==> src/rtl/ucie_ctl_sb_tx_arbiter.sv <==
// Sideband TX arbiter: round-robin between link-training messages and RDI config
// words, gated by remote receive credits, with a flush/drain handshake.
module ucie_ctl_sb_tx_arbiter #(
   parameter  int NC      = 32,
   parameter  int MSG_W   = 4,
   parameter  int CRD_MAX = 4,
   localparam int CW      = $clog2(CRD_MAX + 1)
) (
   input  logic             i_clk,
   input  logic             i_rst_n,
   input  logic             i_ltsm_req,
   input  logic [MSG_W-1:0] i_ltsm_msg,
   output logic             o_ltsm_gnt,
   input  logic             i_cfg_valid,
   input  logic [NC-1:0]    i_cfg_data,
   output logic             o_cfg_ready,
   output logic             o_sb_data_valid,
   output logic [NC-1:0]    o_sb_data,
   output logic             o_sb_is_msg,
   input  logic             i_sb_crd_return,
   input  logic             i_flush_req,
   output logic             o_flush_done,
   output logic [CW-1:0]    o_crd_avail,
   output logic             o_crd_overflow
);

   typedef enum logic [1:0] {RUN, DRAIN, DONE} state_t;

   localparam logic [CW-1:0] CRD_FULL = CW'(CRD_MAX);

   state_t        state, state_nxt;
   logic          ptr;        // 0 = training has priority on a tie, 1 = config
   logic [CW-1:0] crd;
   logic          eligible;
   logic          gnt_ltsm, gnt_cfg, gnt;

   // Reset is folded in so grants stay low while the block is held in reset.
   assign eligible = i_rst_n & (state == RUN) & ~i_flush_req & (crd != '0);
   assign gnt_ltsm = eligible & i_ltsm_req  & (~i_cfg_valid | ~ptr);
   assign gnt_cfg  = eligible & i_cfg_valid & (~i_ltsm_req  |  ptr);
   assign gnt      = gnt_ltsm | gnt_cfg;

   assign o_ltsm_gnt  = gnt_ltsm;
   assign o_cfg_ready = gnt_cfg;
   assign o_crd_avail = crd;

   always_comb begin
      state_nxt = state;
      case (state)
         RUN:     if (i_flush_req) state_nxt = DRAIN;
         DRAIN:   if (!i_flush_req) state_nxt = RUN;
                  else if (crd == CRD_FULL) state_nxt = DONE;
         DONE:    if (!i_flush_req) state_nxt = RUN;
         default: state_nxt = RUN;
      endcase
   end

   always_ff @(posedge i_clk or negedge i_rst_n) begin
      if (!i_rst_n) begin
         state        <= RUN;
         o_flush_done <= 1'b0;
      end else begin
         state        <= state_nxt;
         o_flush_done <= (state == DONE) & i_flush_req;
      end
   end

   always_ff @(posedge i_clk or negedge i_rst_n) begin
      if (!i_rst_n)  ptr <= 1'b0;
      else if (gnt)  ptr <= gnt_ltsm;
   end

   // A grant and a return in the same cycle cancel; a lone return at full
   // count is a remote protocol error and is latched until reset.
   always_ff @(posedge i_clk or negedge i_rst_n) begin
      if (!i_rst_n) begin
         crd            <= CRD_FULL;
         o_crd_overflow <= 1'b0;
      end else if (gnt && !i_sb_crd_return) begin
         crd <= crd - CW'(1);
      end else if (!gnt && i_sb_crd_return) begin
         if (crd == CRD_FULL) o_crd_overflow <= 1'b1;
         else                 crd <= crd + CW'(1);
      end
   end

   always_ff @(posedge i_clk or negedge i_rst_n) begin
      if (!i_rst_n) begin
         o_sb_data_valid <= 1'b0;
         o_sb_data       <= '0;
         o_sb_is_msg     <= 1'b0;
      end else begin
         o_sb_data_valid <= gnt;
         if (gnt_ltsm) begin
            o_sb_data   <= NC'(i_ltsm_msg);
            o_sb_is_msg <= 1'b1;
         end else if (gnt_cfg) begin
            o_sb_data   <= i_cfg_data;
            o_sb_is_msg <= 1'b0;
         end
      end
   end

endmodule

==> config.mk <==
export PLATFORM = asap7
export DESIGN_NAME = ucie_ctl_sb_tx_arbiter
export DESIGN_NICKNAME = d
export VERILOG_FILES = /design/src/rtl/ucie_ctl_sb_tx_arbiter.sv
export SDC_FILE = /design/constraint.sdc
export NUM_CORES = 1
export LEC_CHECK = 0
export BUFFER_PORTS_ARGS = -buffer_cell BUFx4_ASAP7_75t_R
export CAP_MARGIN = 10
export CORE_MARGIN = 1.2
export CORE_UTILIZATION = 35
export CORNER = TC
export DETAILED_ROUTE_END_ITERATION = 16
export HOLD_SLACK_MARGIN = 8.0
export SLEW_MARGIN = 25
export SYNTH_ARGS = -nofsm -noshare
export SYNTH_HDL_FRONTEND = slang
export SYNTH_SLANG_ARGS = --single-unit
export TNS_END_PERCENT = 5
==> constraint.sdc <==
# times in ps, capacitances in fF
create_clock -name i_clk -period 700 [get_ports i_clk]
set_input_delay 105 -clock i_clk [delete_from_list [all_inputs] [get_ports i_clk]]
set_output_delay 105 -clock i_clk [all_outputs]
set_load 1 [all_outputs]
==> results of run 1 <==
worst min path at each step:
stage	from	to	slack [ps]
finish	o_sb_data[2]$_DFFE_PN0P_	o_sb_data[2]$_DFFE_PN0P_	55
global placement	o_sb_is_msg$_DFFE_PN0P_	o_sb_is_msg$_DFFE_PN0P_	57
detailed placement	o_sb_is_msg$_DFFE_PN0P_	o_sb_is_msg$_DFFE_PN0P_	57
global route	o_sb_is_msg$_DFFE_PN0P_	o_sb_is_msg$_DFFE_PN0P_	57
floorplan	o_sb_is_msg$_DFFE_PN0P_	o_sb_is_msg$_DFFE_PN0P_	55
CTS	o_sb_is_msg$_DFFE_PN0P_	o_sb_is_msg$_DFFE_PN0P_	56
cell usage after synthesis (all sizes together):
cell type,instances
AO32,2
AOI21,2
NAND3,1
TIEHI,1
XNOR2,2
AND2,4
AO221,1
NAND2,4
NOR2,4
AND3,4
AOI22,4
INV,54
OA211,5
OR2,3
OAI21,1
AND4,1
OR5,1
AO22,28
BUF,10
AO21,6
OR3,3
DFFASRHQN,41
logic make-up (layout without fill, tap and decap cells):
| family | after synthesis | in the layout |
|---|---|---|
| AND/OR/NAND/NOR | 25 | 25 |
| flip-flops | 41 | 41 |
| other | 1 | 41 |
| buffers and inverters | 64 | 146 |
| XOR/XNOR | 2 | 2 |
| AO/OA/AOI/OAI | 49 | 49 |
metrics by stage:
stage | hold slack, ps | cell area (um2) | cells | power [mW]
floorplan | 55.0 | 29.5 | 222 | 0.197
global placement | 57.2 | 38.7 | 358 | 0.262
detailed placement | 56.8 | 39.0 | 360 | 0.263
CTS | 55.5 | 39.7 | 368 | 0.299
global route | 56.7 | 39.7 | 368 | 0.309
finish | 55.2 | 39.7 | 368 | 0.295
sequential cells by signal, indices dropped and copies added (netlist names):
signal / flops
o_crd_overflow: 1
o_crd_avail: 3
o_sb_data_valid: 1
o_flush_done: 1
o_sb_data: 32
o_sb_is_msg: 1
state: 2
per-layer routing:
metal | wire, um | up-vias | GRT usage [%] | share of wire (%)
M1 | - | 782 | - | -
M2 | 256 | 1067 | 14.0 | 42
M3 | 241 | 117 | 9.49 | 40
M4 | 61 | 44 | 2.89 | 10
M5 | 44 | 0 | 2.79 | 7.3
M6 | 0 | 0 | 0 | 0
M7 | 0 | - | 0 | 0
power by group:
group	switching [mW]	total, mW	leakage, nW	internal (mW)
Sequential	0.0163	0.125	6.73	0.109
Combinational	0.0541	0.134	20.1	0.0803
Clock	0.0220	0.0360	0.725	0.0140
layout make-up:
cell class              instances  share of cell area [%]
tie cells                      41                    4.52
multi-input cells              76                    22.1
flip-flops and latches         41                    39.1
well taps                      64                    4.70
repair buffers                 84                    21.8
clock inverters                 1                   0.184
inverters                      54                    6.06
clock buffers                   7                    1.54
worst register-to-register path: stages, from the launching register on:
cell and delay, ps:
DFFASRHQNx1 92, AND3x1 29, OR5x1 79, BUFx6f 40, INVx4 13, XNOR2x1 21
AO221x2 29
==> qor.csv, run 1 <==
metric,value,unit
status,"complete, no violations",
Overflow after GRT,0,
xor/xnor share of the synthesized area,1.26,%
most frequent cells in the layout,"82 x BUFx4, 53 x INVx1, 41 x DFFASRHQNx1, 41 x TIEHIx1, 28 x AO22x1",
crit-path cells,BUFx4 -> AND4x1 -> OA211x2 -> BUFx4,
max-slew violation count,0,
GRT Total Usage,5.85,%
R2R cell count,6,
Worst path slowest cell,AND4x1,
Critical Path Sink Type,output port,
Routability Congestion,0.513,
post-route ant nets,0,
root buffer cell,BUFx2,
Site Rows,32,
hold buffer count at cts,0,
I/O Buffers,82,
die area,128,um2
Vias/cell,5.46,
P per Cell Area,7430,nW/um2
CP peak stage delay,73,ps
slew at the pin closest to its max-slew limit,107,ps
final hold vios,0,
Die Wd,11.3,um
"most used cell, CP",BUFx4,
total number of vias,2010,
DRT iter0 DRCs,68,
Worst-Skew Late Latency,53,ps
unrepaired setup endpoints after global routing,false,
Startpoint Class,input port,
Post-Syn Area per Cell,0.152,um2
Num CTS Buffers,5,
n_diodes,0,
synthesized area,27.7,um2
"commonest non-fill, non-tap cell in the layout",BUFx4,
pre-CTS setup slack,235,ps
DR pass1 iterations,2,
Max-cap violations,0,
#FFs+latches synth,41,
simple-gate area share of the yosys netlist,8.31,%
# fillers,412,
Core Region,76.5,um2
Final min period,467,ps
final setup violation count,0,
wire per inst,1.64,um
CP top delay family,buffers and inverters,
adder-cell share of the synthesized area,0,%
final setup TNS,0,ps
clk slew on worst S/H paths,36,ps
Pleak,27.5,nW
Yosys warning count,1,
# DRC,0,
area of the multi-input gates,8.76,um2
Post-CTS Setup Inserts,0,
flop-to-flop setup slack,383,ps
slew margin rel.,66.5,%
Die Ht,11.3,um
CTS sink count,41,
CTS resizes,0,
"area leader, netlist",DFFASRHQNx1,
largest net degree at the start of global routing,44,
Worst EP required,595,ps
register area,15.5,um2
crit share post-route,66.7,%
vias in the first global route,1902,
final core utilization,51.9,%
Yosys cell types,25,
clock skew,5.19,ps
critical path arrival,362,ps
reg2reg end,o_crd_avail[0]$_DFFE_PN0P_,
critical path startpoint,i_rst_n,
worst-path maximum fanout,43,
capture point of the worst path,o_cfg_ready,
"Net count, final",345,
Syn-to-layout area delta,43.2,%
CTS tree,built,
I/O Pins,83,
sequential-to-total area share from yosys stat,56.0,%
largest family of logic cells by synthesized area,compound AO/OA/AOI/OAI gates,
Crit Reg-Reg Startpoint,o_crd_avail[1]$_DFFE_PN0P_,
Worst Hold Depth,1,
Max Fclk,2140,MHz
final wirelength,604,um
Longest Clk Path Bufs,2,
post-route setup slack,233,ps
Compound-Gate Fraction of Synth Area,22.0,%
Post-Synthesis Cells,182,
first-pass GRT wire length,937,um
maximum VDD drop,1.50,mV
H-tree Lvls,2,
worst setup path category,in -> out,
final HPWL from detailed placement,468,um
Worst Path Buf+Inv,2,
WP depth,4,
share of cells above drive strength 1,34.9,%
top cell type's share of synthesized area,56.0,%
synth top area cells,"DFFASRHQNx1 56%, AO22x1 13%, INVx1 8.4%, AOI22x1 2.1%, OA211x2 2.1%",
worst min path class,reg -> reg,
Initial Util,36.2,%
Note: power is estimated with default switching activity, not from simulation.
==> run 2, diff against run 1 <==
Clock period 700 ps to 380 ps, I/O delays scaled along.
==> run 2 against run 1 <==
  * Worst hold slack lost 33 ps
  * Global-route usage up 0.19 points
  * Worst setup slack worse by 200 ps
  * First-iteration DRC count down 54%
  * Non-clock buffer count rose by 4
  * Wire length is 1.8% higher
  * Critical path depth is the same
==> qor.csv, run 2 (synthesis results as in run 1) <==
metric,value,unit,change
slew margin rel.,59.1,%,-7.3 points
# fillers,414,,+0.49%
most frequent cells in the layout,"82 x BUFx4, 53 x INVx1, 41 x DFFASRHQNx1, 41 x TIEHIx1, 28 x AO22x1",,
worst-path maximum fanout,11,,-74%
wire per inst,1.66,um,+1.0%
Critical Path Sink Type,output port,,
post-route ant nets,0,,unchanged
Final min period,351,ps,
DRT iter0 DRCs,31,,-54%
final wirelength,615,um,+1.8%
max-slew violation count,0,,unchanged
final setup TNS,0,ps,unchanged
Initial Util,36.2,%,unchanged
Total Power,544,uW,+84%
Overflow after GRT,0,,unchanged
H-tree Lvls,2,,unchanged
DR pass1 iterations,2,,unchanged
Worst EP required,323,ps,-272 ps
"Net count, final",349,,+1.2%
die area,128,um2,unchanged
M3 wire len,251,um,+4.1%
CTS sink count,41,,unchanged
Worst-Skew Late Latency,54,ps,about the same
Pleak,27.5,nW,-0.16%
final setup violation count,0,,unchanged
M4 wire length,70,um,+15%
P per Cell Area,13600,nW/um2,+84%
crit share post-route,92.2,%,
worst min path class,in -> reg,,
area of the multi-input gates,8.76,um2,unchanged
Min Hold Slack,22.1,ps,-33.1 ps
share of cells above drive strength 1,35.5,%,+0.64 points
vias in the first global route,2031,,+6.8%
Max-cap violations,0,,unchanged
Top reg by flops,o_sb_data,,
root buffer cell,BUFx2,,
maximum VDD drop,2.52,mV,+68%
Core Region,76.5,um2,unchanged
Site Rows,32,,unchanged
Syn-to-layout area delta,43.7,%,
Die Ht,11.3,um,unchanged
Die Wd,11.3,um,unchanged
# DRC,0,,unchanged
unrepaired setup endpoints after global routing,false,,
"commonest non-fill, non-tap cell in the layout",BUFx4,,
Routed M2 length,246,um,-3.9%
register area,15.5,um2,unchanged
flop-to-flop setup slack,70,ps,-313 ps
Routability Congestion,0.525,,+2.3%
largest net degree at the start of global routing,40,,-9.1%
worst setup path category,reg -> out,,
R2R cell count,5,,-1
first-pass GRT wire length,977,um,+4.3%
Crit Reg-Reg Startpoint,o_crd_avail[1]$_DFFE_PN0P_,,
Vias/cell,5.58,,+2.3%
clock skew,4.81,ps,-0.384 ps
GRT Total Usage,6.04,%,+0.19 points
Largest register FFs,32,,unchanged
critical path arrival,294,ps,-68 ps
I/O Buffers,82,,unchanged
n_diodes,0,,unchanged
final hold vios,0,,unchanged
Post-CTS Setup Inserts,0,,unchanged
I/O Pins,83,,unchanged
Num CTS Buffers,5,,unchanged
Longest Clk Path Bufs,2,,unchanged
CTS tree,built,,
Worst Hold Depth,2,,+1
Max Fclk,2850,MHz,
final core utilization,52.1,%,+0.19 points
clk slew on worst S/H paths,36,ps,about the same
total number of vias,2072,,+3.1%
reg2reg end,o_sb_data[23]$_DFFE_PN0P_,,
status,"complete, no violations",,
Hold EP,state[0]$_DFFE_PN0P_,,
Startpoint Class,flip-flop,,
HP Start,i_flush_req,,
final HPWL from detailed placement,473,um,+1.2%
slew at the pin closest to its max-slew limit,131,ps,+23.5 ps
-- run 2: timing repair --
action | 4_1_cts | 5_1_grt
hold buffers | 3 | 0
resized for setup | 0 | 0
hold endpoints to repair | 2 | 0
-- run 2: routing by layer --
metal	track usage [%]	part of all wire, %	vias up
M1	-	-	790
M2	13.9	40	1102
M3	10.4	41	136
M4	2.95	11	44
M5	2.69	7.5	0
M6	0	0	0
M7	0	0	-
-- run 2: report_power, final --
part	switching, mW	internal (mW)	leakage [nW]
logic	0.0996	0.148	20.0
clock network	0.0412	0.0256	0.725
registers	0.0300	0.200	6.73
-- run 2: cell type report --
type,count,area share (%)
Sequential cell,41,39.0
Timing Repair Buffer,88,22.2
Multi-Input combinational cell,76,22.0
Inverter,54,6.04
Tap cell,64,4.68
Tie cell,41,4.50
Clock buffer,6,1.43
Clock inverter,1,0.183
-- run 2: metrics by stage --
step | cells | setup WS (ps) | instance area (um2)
3_3_place_gp | 361 | 73.8 | 39.0
2_1_floorplan | 222 | 134 | 29.5
6_report | 371 | 29.5 | 39.9
4_1_cts | 371 | 26.8 | 39.9
5_1_grt | 371 | 14.0 | 39.9
3_5_place_dp | 361 | 74.1 | 39.0
-- run 2: worst max-delay path by stage --
stage / cells past startpoint / endpoint / slack, ps / startpoint
4_1_cts: 4 / o_cfg_ready / 27 / o_crd_avail[1]$_DFFE_PN0P_
2_1_floorplan: 5 / o_ltsm_gnt / 134 / o_crd_avail[2]$_DFFE_PN1P_
3_5_place_dp: 5 / o_sb_data[24]$_DFFE_PN0P_ / 74 / o_crd_avail[1]$_DFFE_PN0P_
3_3_place_gp: 4 / o_sb_data[3]$_DFFE_PN0P_ / 74 / o_crd_avail[0]$_DFFE_PN0P_
6_report: 4 / o_cfg_ready / 29 / o_crd_avail[1]$_DFFE_PN0P_
5_1_grt: 4 / o_cfg_ready / 14 / o_crd_avail[1]$_DFFE_PN0P_
-- run 2: worst max-delay path, cell delays in order, from the launching register on --
cell,delay (ps)
DFFASRHQNx1,90
NAND3x1,27
AND4x1,59
OA211x2,36
BUFx4,26
==> run 3, diff against run 2 <==
Settings changed: BUFFER_PORTS_ARGS -buffer_cell BUFx4_ASAP7_75t_R to not set, DONT_BUFFER_PORTS set to 1.
==> run 3 against run 2 <==
  * Combinational power shrank 41%
  * Power shrank 16%
  * Register-to-register slack gained 23 ps
==> qor.csv, run 3 (synthesis results as in run 1) <==
metric,value,unit,change
first-pass GRT wire length,882,um,-9.7%
DR pass1 iterations,3,,+1
DRT iter0 DRCs,56,,+81%
Crit Reg-Reg Startpoint,o_crd_avail[1]$_DFFE_PN0P_,,
share of cells above drive strength 1,22.7,%,-13 points
flop-to-flop setup slack,93,ps,+23 ps
Worst EP required,323,ps,about the same
CP peak stage delay,91,ps,about the same
CTS sink count,41,,unchanged
max-slew violation count,0,,unchanged
crit share post-route,88.9,%,-3.4 points
post-route ant nets,0,,unchanged
reg2reg end,o_sb_data[10]$_DFFE_PN0P_,,
placed cell area,30.6,um2,-22%
Worst-Skew Late Latency,54,ps,about the same
Startpoint Class,flip-flop,,
Largest register FFs,32,,unchanged
pre-CTS setup slack,101,ps,+26.9 ps
worst min path class,in -> reg,,
slew margin rel.,42.7,%,-16 points
final setup TNS,0,ps,unchanged
P per Cell Area,13400,nW/um2,-1.6%
worst-path maximum fanout,30,,+19
final setup violation count,0,,unchanged
die area,128,um2,unchanged
maximum VDD drop,2.14,mV,-15%
Top reg by flops,o_sb_data,,
# DRC,0,,unchanged
worst setup path category,reg -> out,,
Longest Clk Path Bufs,2,,unchanged
total number of vias,1908,,-7.9%
Pleak,18.7,nW,-32%
critical path arrival,281,ps,-13 ps
R2R cell count,4,,-1
"commonest non-fill, non-tap cell in the layout",INVx1,,
crit-path cells,NAND3x1 -> AND4x1 -> OA211x2,,
Die Wd,11.3,um,unchanged
most frequent cells in the layout,"53 x INVx1, 41 x DFFASRHQNx1, 41 x TIEHIx1, 39 x BUFx2, 28 x AO22x1",,
largest net degree at the start of global routing,42,,+5.0%
Max Fclk,2960,MHz,+3.8%
Final min period,338,ps,-12.8 ps
register area,15.5,um2,unchanged
final wirelength,596,um,-3.1%
Vias/cell,5.96,,+6.8%
"Net count, final",297,,-15%
unrepaired setup endpoints after global routing,false,,
Worst path slowest cell,DFFASRHQNx1,,
clock skew,5.28,ps,+0.475 ps
I/O Buffers,0,,-100%
Critical Path Sink Type,output port,,
Overflow after GRT,0,,unchanged
GRT Total Usage,5.54,%,-0.50 points
Die Ht,11.3,um,unchanged
status,"complete, no violations",,
CTS tree,built,,
clk slew on worst S/H paths,39,ps,+3 ps
Site Rows,32,,unchanged
wire per inst,1.86,um,+12%
fin area,33.9,um2,-15%
Num CTS Buffers,5,,unchanged
final core utilization,44.4,%,-7.7 points
final hold vios,0,,unchanged
Routability Congestion,0.511,,-2.6%
final HPWL from detailed placement,419,um,-11%
Initial Util,36.2,%,unchanged
Core Region,76.5,um2,unchanged
root buffer cell,BUFx2,,
area of the multi-input gates,8.76,um2,unchanged
I/O Pins,83,,unchanged
n_diodes,0,,unchanged
HP Start,i_flush_req,,
# fillers,391,,-5.6%
Max-cap violations,0,,unchanged
H-tree Lvls,2,,unchanged
Syn-to-layout area delta,22.4,%,
vias in the first global route,1775,,-13%
Worst Hold Depth,2,,unchanged
Hold EP,state[0]$_DFFE_PN0P_,,
post-route setup slack,42.3,ps,+12.8 ps
slew at the pin closest to its max-slew limit,183,ps,+52.4 ps
==> run 3: cell count changes in the layout (fill, tap and decap cells not counted), sizes merged <==
| cell | before | now |
|---|---|---|
| BUF | 94 | 43 |
==> run 3: what timing repair did <==
action | 4_1_cts | 5_1_grt
hold buffers | 30 | 4
resized for setup | 0 | 0
setup buffers | 0 | 0
hold endpoints to repair | 72 | 4
==> run 3: layout make-up <==
class | count | area share (%)
clock buffers | 7 | 2.28
clock inverters | 1 | 0.258
inverters | 54 | 7.09
multi-input cells | 76 | 25.8
flip-flops and latches | 41 | 45.8
well taps | 64 | 5.50
tie cells | 41 | 5.28
repair buffers | 36 | 7.99
==> run 3: worst max-delay path, delay by kind of cell, from the launching register on <==
family / cells / cell delay [ps]
compound gates: 1 / 62
simple gates: 2 / 63
flops: 1 / 91
==> run 3: through the flow <==
step,hold slack (ps),std cells,power [mW]
after CTS,8.23,316,0.460
after floorplan,30.3,222,0.363
after detailed placement,36.8,278,0.375
after global placement,35.9,278,0.374
after global routing,9.69,320,0.477
final,14.1,320,0.456
==> run 3: how the worst max path moves through the flow <==
stage	cells after the start	end	slack, ps	start
2_1_floorplan	5	o_ltsm_gnt	134	o_crd_avail[2]$_DFFE_PN1P_
3_3_place_gp	6	o_crd_avail[0]$_DFFE_PN0P_	105	o_crd_avail[0]$_DFFE_PN0P_
3_5_place_dp	6	o_crd_avail[0]$_DFFE_PN0P_	101	o_crd_avail[1]$_DFFE_PN0P_
4_1_cts	3	o_cfg_ready	45	o_crd_avail[1]$_DFFE_PN0P_
5_1_grt	3	o_cfg_ready	31	o_crd_avail[1]$_DFFE_PN0P_
6_report	3	o_cfg_ready	42	o_crd_avail[1]$_DFFE_PN0P_
==> run 3: report_power, final <==
group          internal, mW  leakage [nW]  total [mW]  switching (mW)
clock                0.0367          1.06      0.0790          0.0423
sequential            0.200          6.73       0.230          0.0305
combinational        0.0615          10.9       0.146          0.0848
==> run 3: layer usage <==
metal,wire (um),global-route usage (%),up-vias
M1,-,-,687
M2,222,12.4,1031
M3,252,10.1,147
M4,78,2.86,43
M5,42,2.06,0
M6,0,0,0
M7,0,0,-
